<file path="src/rtl/amba3_axi_wr_arbiter.sv">
`default_nettype none
// ============================================================================
// Module   : amba3_axi_wr_arbiter
// Brief    : Round-robin AXI3 write-path arbiter (AW/W/B) for NUM_MST requesters.
// Revision : 1.0 - initial release
// ============================================================================
module amba3_axi_wr_arbiter #(
  parameter int NUM_MST    = 2,
  parameter int TXID_SIZE  = 4,
  parameter int ADDR_SIZE  = 32,
  parameter int DATA_SIZE  = 32,
  parameter int FIFO_DEPTH = 4,
  localparam int MIDX      = $clog2(NUM_MST),
  localparam int STRB_SIZE = DATA_SIZE / 8,
  localparam int CTRL_SIZE = ADDR_SIZE + 18,
  localparam int IDW       = TXID_SIZE + MIDX
) (
  input  logic                           aclk,
  input  logic                           areset,
  input  logic [NUM_MST*TXID_SIZE-1:0]   s_awid,
  input  logic [NUM_MST*CTRL_SIZE-1:0]   s_awctrl,
  input  logic [NUM_MST-1:0]             s_awvalid,
  output logic [NUM_MST-1:0]             s_awready,
  input  logic [NUM_MST*DATA_SIZE-1:0]   s_wdata,
  input  logic [NUM_MST*STRB_SIZE-1:0]   s_wstrb,
  input  logic [NUM_MST-1:0]             s_wlast,
  input  logic [NUM_MST-1:0]             s_wvalid,
  output logic [NUM_MST-1:0]             s_wready,
  output logic [TXID_SIZE-1:0]           s_bid,
  output logic [1:0]                     s_bresp,
  output logic [NUM_MST-1:0]             s_bvalid,
  input  logic [NUM_MST-1:0]             s_bready,
  output logic [IDW-1:0]                 m_awid,
  output logic [CTRL_SIZE-1:0]           m_awctrl,
  output logic                           m_awvalid,
  input  logic                           m_awready,
  output logic [IDW-1:0]                 m_wid,
  output logic [DATA_SIZE-1:0]           m_wdata,
  output logic [STRB_SIZE-1:0]           m_wstrb,
  output logic                           m_wlast,
  output logic                           m_wvalid,
  input  logic                           m_wready,
  input  logic [IDW-1:0]                 m_bid,
  input  logic [1:0]                     m_bresp,
  input  logic                           m_bvalid,
  output logic                           m_bready
);

  localparam int PTR_W = (FIFO_DEPTH > 1) ? $clog2(FIFO_DEPTH) : 1;
  localparam logic [MIDX:0]  c_num_mst = (MIDX+1)'(NUM_MST);
  localparam logic [PTR_W:0] c_depth   = (PTR_W+1)'(FIFO_DEPTH);

  typedef enum logic [0:0] {
    IDLE = 1'b0,
    HOLD = 1'b1
  } state_t;

  state_t                 r_state;
  state_t                 w_state_nxt;
  logic [MIDX-1:0]        r_last_grant;
  logic [MIDX-1:0]        r_grant;
  logic [MIDX-1:0]        w_winner;
  logic [MIDX:0]          w_cand;
  logic                   w_found;
  logic                   w_aw_accept;
  logic [IDW-1:0]         r_m_awid;
  logic [CTRL_SIZE-1:0]   r_m_awctrl;

  logic [IDW-1:0]         r_fifo [FIFO_DEPTH];
  logic [PTR_W-1:0]       r_wr_ptr;
  logic [PTR_W-1:0]       r_rd_ptr;
  logic [PTR_W:0]         r_count;
  logic                   w_full;
  logic                   w_empty;
  logic                   w_pop;
  logic [IDW-1:0]         w_head;
  logic [MIDX-1:0]        w_head_idx;

  logic [TXID_SIZE-1:0]   w_awid_arr  [NUM_MST];
  logic [CTRL_SIZE-1:0]   w_awctrl_arr[NUM_MST];
  logic [DATA_SIZE-1:0]   w_wdata_arr [NUM_MST];
  logic [STRB_SIZE-1:0]   w_wstrb_arr [NUM_MST];

  logic [MIDX-1:0]        w_bsel;
  logic                   w_bsel_ok;

  generate
    for (genvar i = 0; i < NUM_MST; i++) begin : g_unpack
      assign w_awid_arr[i]   = s_awid[i*TXID_SIZE +: TXID_SIZE];
      assign w_awctrl_arr[i] = s_awctrl[i*CTRL_SIZE +: CTRL_SIZE];
      assign w_wdata_arr[i]  = s_wdata[i*DATA_SIZE +: DATA_SIZE];
      assign w_wstrb_arr[i]  = s_wstrb[i*STRB_SIZE +: STRB_SIZE];
    end
  endgenerate

  // Descending scan so the requester closest after last_grant wins.
  always_comb begin
    w_found  = 1'b0;
    w_winner = '0;
    w_cand   = '0;
    for (int k = NUM_MST - 1; k >= 0; k--) begin
      w_cand = {1'b0, r_last_grant} + (MIDX+1)'(k + 1);
      if (w_cand >= c_num_mst) begin
        w_cand = w_cand - c_num_mst;
      end
      if (s_awvalid[w_cand[MIDX-1:0]]) begin
        w_found  = 1'b1;
        w_winner = w_cand[MIDX-1:0];
      end
    end
  end

  assign w_full      = (r_count == c_depth);
  assign w_empty     = (r_count == '0);
  assign w_aw_accept = !areset && (r_state == IDLE) && w_found && !w_full;

  always_comb begin
    w_state_nxt = r_state;
    s_awready   = '0;
    case (r_state)
      IDLE: begin
        if (w_aw_accept) begin
          s_awready[w_winner] = 1'b1;
          w_state_nxt         = HOLD;
        end
      end
      HOLD: begin
        if (m_awready) begin
          w_state_nxt = IDLE;
        end
      end
      default: w_state_nxt = IDLE;
    endcase
  end

  always_ff @(posedge aclk) begin
    if (areset) begin
      r_state      <= IDLE;
      r_last_grant <= MIDX'(NUM_MST - 1);
      r_grant      <= '0;
      r_m_awid     <= '0;
      r_m_awctrl   <= '0;
    end else begin
      r_state <= w_state_nxt;
      if (w_aw_accept) begin
        r_grant    <= w_winner;
        r_m_awid   <= {w_winner, w_awid_arr[w_winner]};
        r_m_awctrl <= w_awctrl_arr[w_winner];
      end
      if ((r_state == HOLD) && m_awready) begin
        r_last_grant <= r_grant;
      end
    end
  end

  assign m_awvalid = (r_state == HOLD);
  assign m_awid    = r_m_awid;
  assign m_awctrl  = r_m_awctrl;

  // Ordering FIFO: one {index, id} entry per accepted AW, popped on wlast.
  always_ff @(posedge aclk) begin
    if (w_aw_accept) begin
      r_fifo[r_wr_ptr] <= {w_winner, w_awid_arr[w_winner]};
    end
  end

  always_ff @(posedge aclk) begin
    if (areset) begin
      r_wr_ptr <= '0;
      r_rd_ptr <= '0;
      r_count  <= '0;
    end else begin
      if (w_aw_accept) begin
        r_wr_ptr <= r_wr_ptr + 1'b1;
      end
      if (w_pop) begin
        r_rd_ptr <= r_rd_ptr + 1'b1;
      end
      case ({w_aw_accept, w_pop})
        2'b10:   r_count <= r_count + 1'b1;
        2'b01:   r_count <= r_count - 1'b1;
        default: r_count <= r_count;
      endcase
    end
  end

  assign w_head     = r_fifo[r_rd_ptr];
  assign w_head_idx = w_head[IDW-1:TXID_SIZE];

  always_comb begin
    m_wvalid = 1'b0;
    m_wid    = '0;
    m_wdata  = '0;
    m_wstrb  = '0;
    m_wlast  = 1'b0;
    s_wready = '0;
    if (!w_empty) begin
      m_wvalid             = s_wvalid[w_head_idx];
      m_wid                = w_head;
      m_wdata              = w_wdata_arr[w_head_idx];
      m_wstrb              = w_wstrb_arr[w_head_idx];
      m_wlast              = s_wlast[w_head_idx];
      s_wready[w_head_idx] = m_wready;
    end
  end

  assign w_pop = !w_empty && m_wvalid && m_wready && m_wlast;

  // Responses carrying an out-of-range index are sunk so the slave never stalls.
  assign w_bsel    = m_bid[IDW-1:TXID_SIZE];
  assign w_bsel_ok = ({1'b0, w_bsel} < c_num_mst);
  assign m_bready  = w_bsel_ok ? s_bready[w_bsel] : 1'b1;
  assign s_bid     = m_bid[TXID_SIZE-1:0];
  assign s_bresp   = m_bresp;

  generate
    for (genvar i = 0; i < NUM_MST; i++) begin : g_bvalid
      assign s_bvalid[i] = m_bvalid && w_bsel_ok && (w_bsel == MIDX'(i));
    end
  endgenerate

endmodule
`default_nettype wire
</file>
<file path="config.mk">
export PLATFORM = asap7
export DESIGN_NAME = amba3_axi_wr_arbiter
export DESIGN_NICKNAME = d
export VERILOG_FILES = /design/src/rtl/amba3_axi_wr_arbiter.sv
export SDC_FILE = /design/constraint.sdc
export NUM_CORES = 1
export LEC_CHECK = 0
export ABC_AREA = 1
export BUFFER_PORTS_ARGS = -buffer_cell BUFx2_ASAP7_75t_R
export CORE_MARGIN = 1.2
export CORE_UTILIZATION = 40
export CORNER = WC
export DETAILED_ROUTE_END_ITERATION = 7
export PLACE_DENSITY = 0.82
export SYNTH_ARGS = -nofsm -noshare
export SYNTH_HDL_FRONTEND = slang
export SYNTH_SLANG_ARGS = --single-unit
</file>
<file path="constraint.sdc">
# times in ps, capacitances in fF
create_clock -name aclk -period 1060 [get_ports aclk]
set_clock_uncertainty 5 [all_clocks]
set_input_delay 212 -clock aclk [delete_from_list [all_inputs] [get_ports aclk]]
set_output_delay 212 -clock aclk [all_outputs]
set_load 3 [all_outputs]
</file>
==> metrics, run 1 <==
CP arrival=about 650 ps; sequential area share after synthesis=36.4%; CTS clk-pin slew, worst paths=between 40 and 50 ps; drt total wl=~1.9 mm; most common cell in the netlist=INVx1; Post-DP HPWL=1.52 mm; grt total ovfl=0; # clock sinks=86; area of the mapped netlist=just under 70 um^2; cell row count=48; max-cap viol count=0; Initial Util=between 40% and 50%; hold_buf cts=0; P_sw=around 0.000073 W; First DRT Iteration DRCs=129; Worst-Skew Late Latency=96 ps; setup violators final=0; ys flop type=DFFHQNx1; gpl congestion=roughly 0.58; peak supply drop=between 0.7 and 0.8 mV; worst setup path category=reg2out; Nets=1033; pin slew with the least headroom to its limit=roughly 290 ps; Inserted Clock Buffers=9; min-delay worst type=reg2reg; Die Span X=15.5 um; PortBufs=~300; mean post-synth cell area=0.121 um^2; setup_tns=0 ps; DRT Pass-1 Iters=4; postcts setup bufs=0; worst hold slack=approximately 77 ps; CP Max Fanout=38; Seq pwr share=between 40% and 50%; Syn. warnings=1; power share of the clock group=approximately 20%; Async SR Flop Fraction=0%; boundary pin count=between 300 and 400; Max Clock Freq=roughly 1.1 GHz; Netlist cell types=29; Startpoint Class=flop; largest net degree at the start of global routing=52; drt wl/cell=2.01 um; fin crit share=between 80% and 90%; most area-consuming cells after synthesis=DFFHQNx1, AO22x1, AO21x1; Hold Vio Cnt, Final=0; Max-slew headroom=10.9%; number of global-route vias before repair=5615; Filler cells=between 800 and 900; clk buf depth=2; overall power=0.000220 W; Commonest cells post-synth=INVx1, DFFHQNx1, AO21x1, AO22x1, AND2x2; post-cts gate resize count=0; Root Driver=BUFx4; vias per inst=approximately 6.3; post-synthesis cell count=around 570; post-layout min period=870 ps; leakage=1130 nW; worst path required time=~840 ps; die span in y=approximately 16 um; Comb pwr share=36.9%; number of remaining DRC errors=0; share of cells above drive strength 1=around half; #FFs+latches synth=between 80 and 90; total global-route track usage=a little under a tenth; n_diodes=0; Die ar.=241 um^2; Layout area overhead=32.7%; TritonCTS clock tree=built; leading area contributor after synthesis=DFFHQNx1; Syn Nets=~770; Sw Ratio=around a third; PD cells=2410 nW/um^2; Reg area=roughly 25 um^2; core area=around 170 um^2; Synth top area share=a little over a third; vias=5922; pins over their slew limit=0; RSZ-0062 raised after global routing=no; outcome=complete, no violations; Pint=between 0.0001 and 0.00015 W; H-tree Lvls=3; CP Capture Type=output port; Antenna Nets Post-Route=0; first-pass GRT wire length=about 2.9 mm; area of the multi-input gates=35.0 um^2
layout by cell type (no fill, tap or decap), drive strengths merged:
cell and instances:
OA211 1, DFFHQN 86, OAI21 10, INV 102, AND3 7, AND2 60, NAND2 14, NOR3 1
OA21 5, OR3 6, NOR2 49, AO21 76, AO221 19, AOI21 19, AO22 67, CKINVDC 2
BUF 312, NAND3 1, XOR2 1
kinds of logic (layout without fill, tap and decap cells):
logic type	count (synthesis)	count (layout)	synth area share [%]
AO/OA/AOI/OAI	197	197	32.5
XOR/XNOR	1	1	0.254
AND/OR/NAND/NOR	138	138	18.2
buffers and inverters	146	416	12.7
flip-flops	86	86	36.4
metrics by stage:
| stage | setup WS [ps] | utilization (%) | cells | instance area, um^2 |
|---|---|---|---|---|
| 2_1_floorplan | 387 | - | 568 | 68.8 |
| 3_3_place_gp | 296 | 52.8 | 918 | 89.4 |
| 3_5_place_dp | 293 | 52.8 | 918 | 89.4 |
| 4_1_cts | 187 | 53.9 | 934 | 91.4 |
| 5_1_grt | 145 | 53.9 | 934 | 91.4 |
| 6_report | 190 | 53.9 | 934 | 91.4 |
final timing paths:
kind	from	endpoint	slack [ps]	cells past startpoint
max	flop	m_wstrb[2]	190	7
min	r_rd_ptr[1]$_SDFFE_PP0P_	flop	77	1
max reg2reg	m_awvalid$_SDFF_PP0_	m_awctrl[31]$_SDFFE_PP0P_	467	8
min reg2reg	r_rd_ptr[1]$_SDFFE_PP0P_	flop	77	1
state kept, by name (all words and copies together) (netlist names), named ones only:
register / count
m_awctrl: 50
r_fifo: 20
m_awid: 4
r_count: 3
r_rd_ptr: 2
r_wr_ptr: 2
m_awvalid: 1
r_grant: 1
r_last_grant: 1
power groups by stage:
| stage | combinational [W] | sequential (W) | clock (W) |
|---|---|---|---|
| floorplan | 0.0000585 | 0.0000983 | 0 |
| global placement | 0.0000807 | 0.0000992 | 0 |
| detailed placement | 0.0000813 | 0.0000992 | 0 |
| CTS | 0.0000815 | 0.0000961 | 0.0000436 |
| global route | 0.0000852 | 0.0000966 | 0.0000459 |
| finish | 0.0000810 | 0.0000960 | 0.0000428 |
layer usage:
metal | wire [um] | GRT usage (%) | part of all wire, %
M7 | 0 | 0 | 0
M6 | 0 | 0.0262 | 0
M5 | 99 | 3.57 | 5.3
M4 | 358 | 7.07 | 19
M3 | 757 | 16.0 | 40
M2 | 659 | 19.0 | 35
cell type report:
class                   count  share of cell area (%)
clock buffers              10                    1.09
inverters                  98                    4.90
clock inverters             6                    1.05
repair buffers            302                    24.1
multi-input cells         336                    38.3
flip-flops and latches     86                    27.4
well taps                  96                    3.06
critical path, cell delays in order, from the launching register on:
cell and delay, ps:
DFFHQNx1 151, INVx4 52, NOR2x1 32, INVx1 26, NAND2x2 28, AND3x1 156
AO22x1 67, BUFx2 40
Power figures use the tool's default switching activity.
==> run 2, diff against run 1 <==
ABC_AREA = 0   (was 1)
PLACE_DENSITY = 0.83   (was 0.82)
clock period = 790 ps   (was 1060 ps; I/O delays follow)
==> metrics, run 2 <==
outcome=complete, no violations; number of global-route vias before repair=about 6400; leakage=roughly 1300 nW; ys flop type=DFFHQNx1; Post-DP HPWL=approximately 1.6 mm; postcts setup bufs=0; mean post-synth cell area=between 0.1 and 0.15 um^2; DR WL M4=around 440 um; Max-slew headroom=between 10% and 20%; CP arrival=roughly 570 ps; post-layout min period=~730 ps; Crit-path slowest cell=DFFHQNx1; RSZ-0062 raised after global routing=no; peak supply drop=approximately 1.1 mV; first-pass GRT wire length=3.07 mm; Nets=between 1000 and 1500; TritonCTS clock tree=built; Die ar.=273 um^2; number of remaining DRC errors=0; placed cells=1023; vias=around 6500; M2 WL=659 um; Largest stage delay, worst path=a little over 100 ps; boundary pin count=~310; fin crit share=between 90% and 100%; CTS clk-pin slew, worst paths=roughly 43 ps; setup violators final=0; Initial Util=41.2%; clk buf depth=2; # clock sinks=between 80 and 90; PortBufs=~300; post-route design area=around 99 um^2; Root Driver=BUFx4; pin slew with the least headroom to its limit=roughly 270 ps; DRT Pass-1 Iters=3; leading area contributor after synthesis=DFFHQNx1; CP Capture Type=output port; largest net degree at the start of global routing=63; core area=between 150 and 200 um^2; worst setup path category=reg2out; most area-consuming cells after synthesis=DFFHQNx1, AND2x2, OA211x2; most frequent CP cell=AND2x2; Async SR Flop Fraction=0%; WL M3=between 700 and 800 um; die span in y=approximately 17 um; area of the mapped netlist=roughly 80 um^2; n_diodes=0; grt total ovfl=0; fin cells=1039; setup_tns=0 ps; worst path required time=~630 ps; Worst Setup Slack, final=roughly 60 ps; Inserted Clock Buffers=9; PD cells=~3600 nW/um^2; Hold Vio Cnt, Final=0; pre-CTS WS=about 120 ps; Syn. warnings=1; drt wl/cell=between 1.5 and 2 um; Netlist cell types=23; post-synthesis cell count=between 700 and 800; most frequent cells in the layout=BUFx2, AND2x2, DFFHQNx1; hold wc startpoint=areset; cell row count=between 50 and 60; H-tree Lvls=3; Antenna Nets Post-Route=0; critical path's top delay family=simple AND/OR/NAND/NOR gates; Commonest cells post-synth=AND2x2, BUFx2, DFFHQNx1; Die Span X=16.5 um; max-cap viol count=0; drt total wl=2.01 mm; gpl congestion=between 0.5 and 0.6; Post-DP Area=around 97 um^2; Synth top area share=between 30% and 40%; Syn Nets=926; critical-path cell list=INVx1 -> OA211x2 -> NOR2x2 -> AND2x2 -> AO21x1 -> AND2x2 -> BUFx2; sequential area share after synthesis=between 30% and 40%; Layout area overhead=24.3%; CP Max Fanout=41; Worst Path Buf+Inv=2; Max Clock Freq=roughly 1.4 GHz; most common cell after layout, fill and taps aside=BUFx2; share of cells above drive strength 1=approximately two thirds; vias per inst=about 6.2; reg-to-reg startpoint=m_awvalid$_SDFF_PP0_; hold_buf cts=0; pins over their slew limit=0; post-cts gate resize count=0; total global-route track usage=about 8.7%; #FFs+latches synth=86; Final Util=approximately 50%; Startpoint Class=flop; min-delay worst type=in2reg; max FFs per register=50; most common cell in the netlist=AND2x2; Worst-Skew Late Latency=about 94 ps; First DRT Iteration DRCs=roughly 120
==> run 2: through the flow <==
step	hold slack (ps)	power (W)
floorplan	89.6	0.000267
global placement	92.6	0.000295
detailed placement	92.7	0.000297
CTS	77.8	0.000361
global route	75.2	0.000372
finish	81.1	0.000359
==> run 2: path summary, 6_finish.rpt <==
path                                                   to  slack (ps)  depth (start not counted)
worst max-delay path                           m_wstrb[0]          61                          7
worst min-delay path              r_count[0]$_SDFFE_PP0P_          81                          2
worst max register to register  m_awctrl[29]$_SDFFE_PP0P_         221                          5
worst min register to register     r_fifo[3][2]$_DFFE_PP_          93                          2
==> run 2: final cells by class <==
cell class | count | area, um^2
multi-input combinational | 454 | 43.0
tap | 102 | 2.97
inverter | 76 | 3.35
sequential | 86 | 25.1
timing repair buffer | 305 | 22.3
fill | 1004 | 94.3
clock buffer | 11 | 1.33
clock inverter | 5 | 0.962
==> run 2: logic make-up (layout without fill, tap and decap cells) <==
| logic type | after synthesis | in the layout | synth area share, % |
|---|---|---|---|
| AND/OR/NAND/NOR | 299 | 299 | 33.0 |
| XOR/XNOR | 4 | 4 | 0.805 |
| buffers and inverters | 186 | 397 | 14.6 |
| flip-flops | 86 | 86 | 31.5 |
| AO/OA/AOI/OAI | 151 | 151 | 20.1 |
==> run 2: metal layers <==
metal  vias to the layer above  part of all wire [%]  track usage, %
M1                        2691                     -               -
M4                         124                    22            7.71
M2                        3181                    33            17.1
M6                           0                     0          0.0469
M7                           -                     0               0
M5                           4                   6.0            3.11
M3                         489                    39            15.2
==> run 2: report_power, final <==
group / total [W] / switching (W) / internal, W / leakage, nW
registers: 0.000133 / 0.00000861 / 0.000125 / 247
clock network: 0.0000674 / 0.0000390 / 0.0000283 / 33.5
logic: 0.000158 / 0.0000722 / 0.0000848 / 1030
==> run 2: worst reg2reg max path, stage by stage (launching register included) <==
cell	delay [ps]
DFFHQNx1	109
OA211x2	79
OAI21x1	47
BUFx6f	87
INVx2	121
OA211x2	117
==> run 3, diff against run 2 <==
CTS_BUF_LIST = BUFx8_ASAP7_75t_R BUFx16f_ASAP7_75t_R   (was default)
==> metrics, run 3 (same netlist as run 2, synthesis figures left out) <==
power share of the clock group=20.3%; post-cts gate resize count=0; Nets=1132; min-delay worst type=reg2reg; drt wl/cell=1.93 um; grt total ovfl=0; leakage=1320 nW; Seq pwr share=between 30% and 40%; gpl congestion=0.554; Antenna Nets Post-Route=0; die span in y=around 17 um; worst hold slack=between 90 and 100 ps; fin crit share=~89%; Layout area overhead=24.7%; Pint=~0.00024 W; CP Max Fanout=41; setup violators final=0; M2 WL=around 660 um; CTS clk-pin slew, worst paths=roughly 28 ps; Max-slew headroom=14.9%; pins over their slew limit=0; cell row count=around 50; hold_buf cts=0; PD cells=3690 nW/um^2; Die ar.=273 um^2; CP Capture Type=output port; pre-CTS WS=between 100 and 150 ps; max-cap viol count=0; # clock sinks=86; Worst-Skew Late Latency=roughly 77 ps; Root Driver=BUFx8; Die Span X=~17 um; Hold Vio Cnt, Final=0; Worst Setup Slack, final=between 80 and 90 ps; peak supply drop=1.15 mV; drt total wl=approximately 2 mm; first-pass GRT wire length=roughly 3.1 mm; number of remaining DRC errors=0; Inserted Clock Buffers=9; number of global-route vias before repair=between 6000 and 7000; P_sw=0.000121 W; Startpoint Class=flop; Filler cells=1007; most frequent cells in the layout=BUFx2, AND2x2, DFFHQNx1; core area=~190 um^2; postcts setup bufs=0; worst path required time=627 ps; pin slew with the least headroom to its limit=approximately 270 ps; boundary pin count=between 300 and 400; share of cells above drive strength 1=between 60% and 70%; outcome=complete, no violations; max FFs per register=50; PortBufs=about 300; Post-DP HPWL=about 1.6 mm; total global-route track usage=about 8.7%; vias=6458; worst setup path category=reg2out; vias per inst=just over 6; CP arrival=543 ps; Max Clock Freq=1.42 GHz; First DRT Iteration DRCs=around 110; n_diodes=0; Sw Ratio=approximately a third; TritonCTS clock tree=built; WL M3=between 700 and 800 um; post-layout min period=706 ps; Initial Util=41.2%; clk buf depth=2; setup_tns=0 ps; Final Util=around half; largest net degree at the start of global routing=63; DR WL M4=between 400 and 500 um; RSZ-0062 raised after global routing=no; most common cell after layout, fill and taps aside=BUFx2; Comb pwr share=43.1%; DRT Pass-1 Iters=3; H-tree Lvls=3
-- run 3: changes by cell type in the layout (fill, tap and decap cells not counted), sizes merged --
cell	previous run	this run
INV	79	81
BUF	316	314
-- run 3: power by group through the flow --
stage	Clock (W)	Sequential [W]	Combinational (W)
floorplan	0	0.000137	0.000130
global placement	0	0.000138	0.000158
detailed placement	0	0.000138	0.000159
CTS	0.0000754	0.000134	0.000159
global route	0.0000784	0.000135	0.000166
finish	0.0000745	0.000134	0.000158
-- run 3: metal layers --
layer / track usage, % / vias up
M1: - / 2691
M2: 17.0 / 3146
M3: 15.2 / 491
M4: 7.31 / 126
M5: 3.48 / 4
M6: 0.0469 / 0
M7: 0 / -
-- run 3: cell type report --
class	instances	area [um^2]	share of cell area, %
Multi-Input combinational cell	454	43.0	43.2
Sequential cell	86	25.1	25.2
Timing Repair Buffer	305	22.3	22.5
Inverter	76	3.35	3.37
Tap cell	102	2.97	2.99
Clock buffer	9	1.57	1.58
Clock inverter	7	1.08	1.09
-- run 3: path summary, 6_finish.rpt --
| check | from | depth (start not counted) | slack (ps) | end |
|---|---|---|---|---|
| worst max register to register | m_awvalid$_SDFF_PP0_ | 5 | 223 | m_awctrl[29]$_SDFFE_PP0P_ |
| worst min register to register | r_fifo[3][2]$_DFFE_PP_ | 2 | 93 | r_fifo[3][2]$_DFFE_PP_ |
| worst min-delay path | r_fifo[3][2]$_DFFE_PP_ | 2 | 93 | r_fifo[3][2]$_DFFE_PP_ |
| worst max-delay path | flop | 7 | 84 | m_wstrb[0] |
-- run 3: critical path, stage by stage (launching register included) --
cell and delay (ps):
DFFHQNx1 97, INVx1 36, OA211x2 77, NOR2x2 97, AND2x2 61, AO21x1 25, AND2x2 30, BUFx2 37
-- run 3: metrics by stage --
step | instances | cell area, um^2 | total power (W)
after floorplan | 726 | 79.7 | 0.000267
after global placement | 1023 | 96.7 | 0.000295
after detailed placement | 1023 | 96.7 | 0.000297
after CTS | 1039 | 99.4 | 0.000369
after global routing | 1039 | 99.4 | 0.000380
final | 1039 | 99.4 | 0.000367
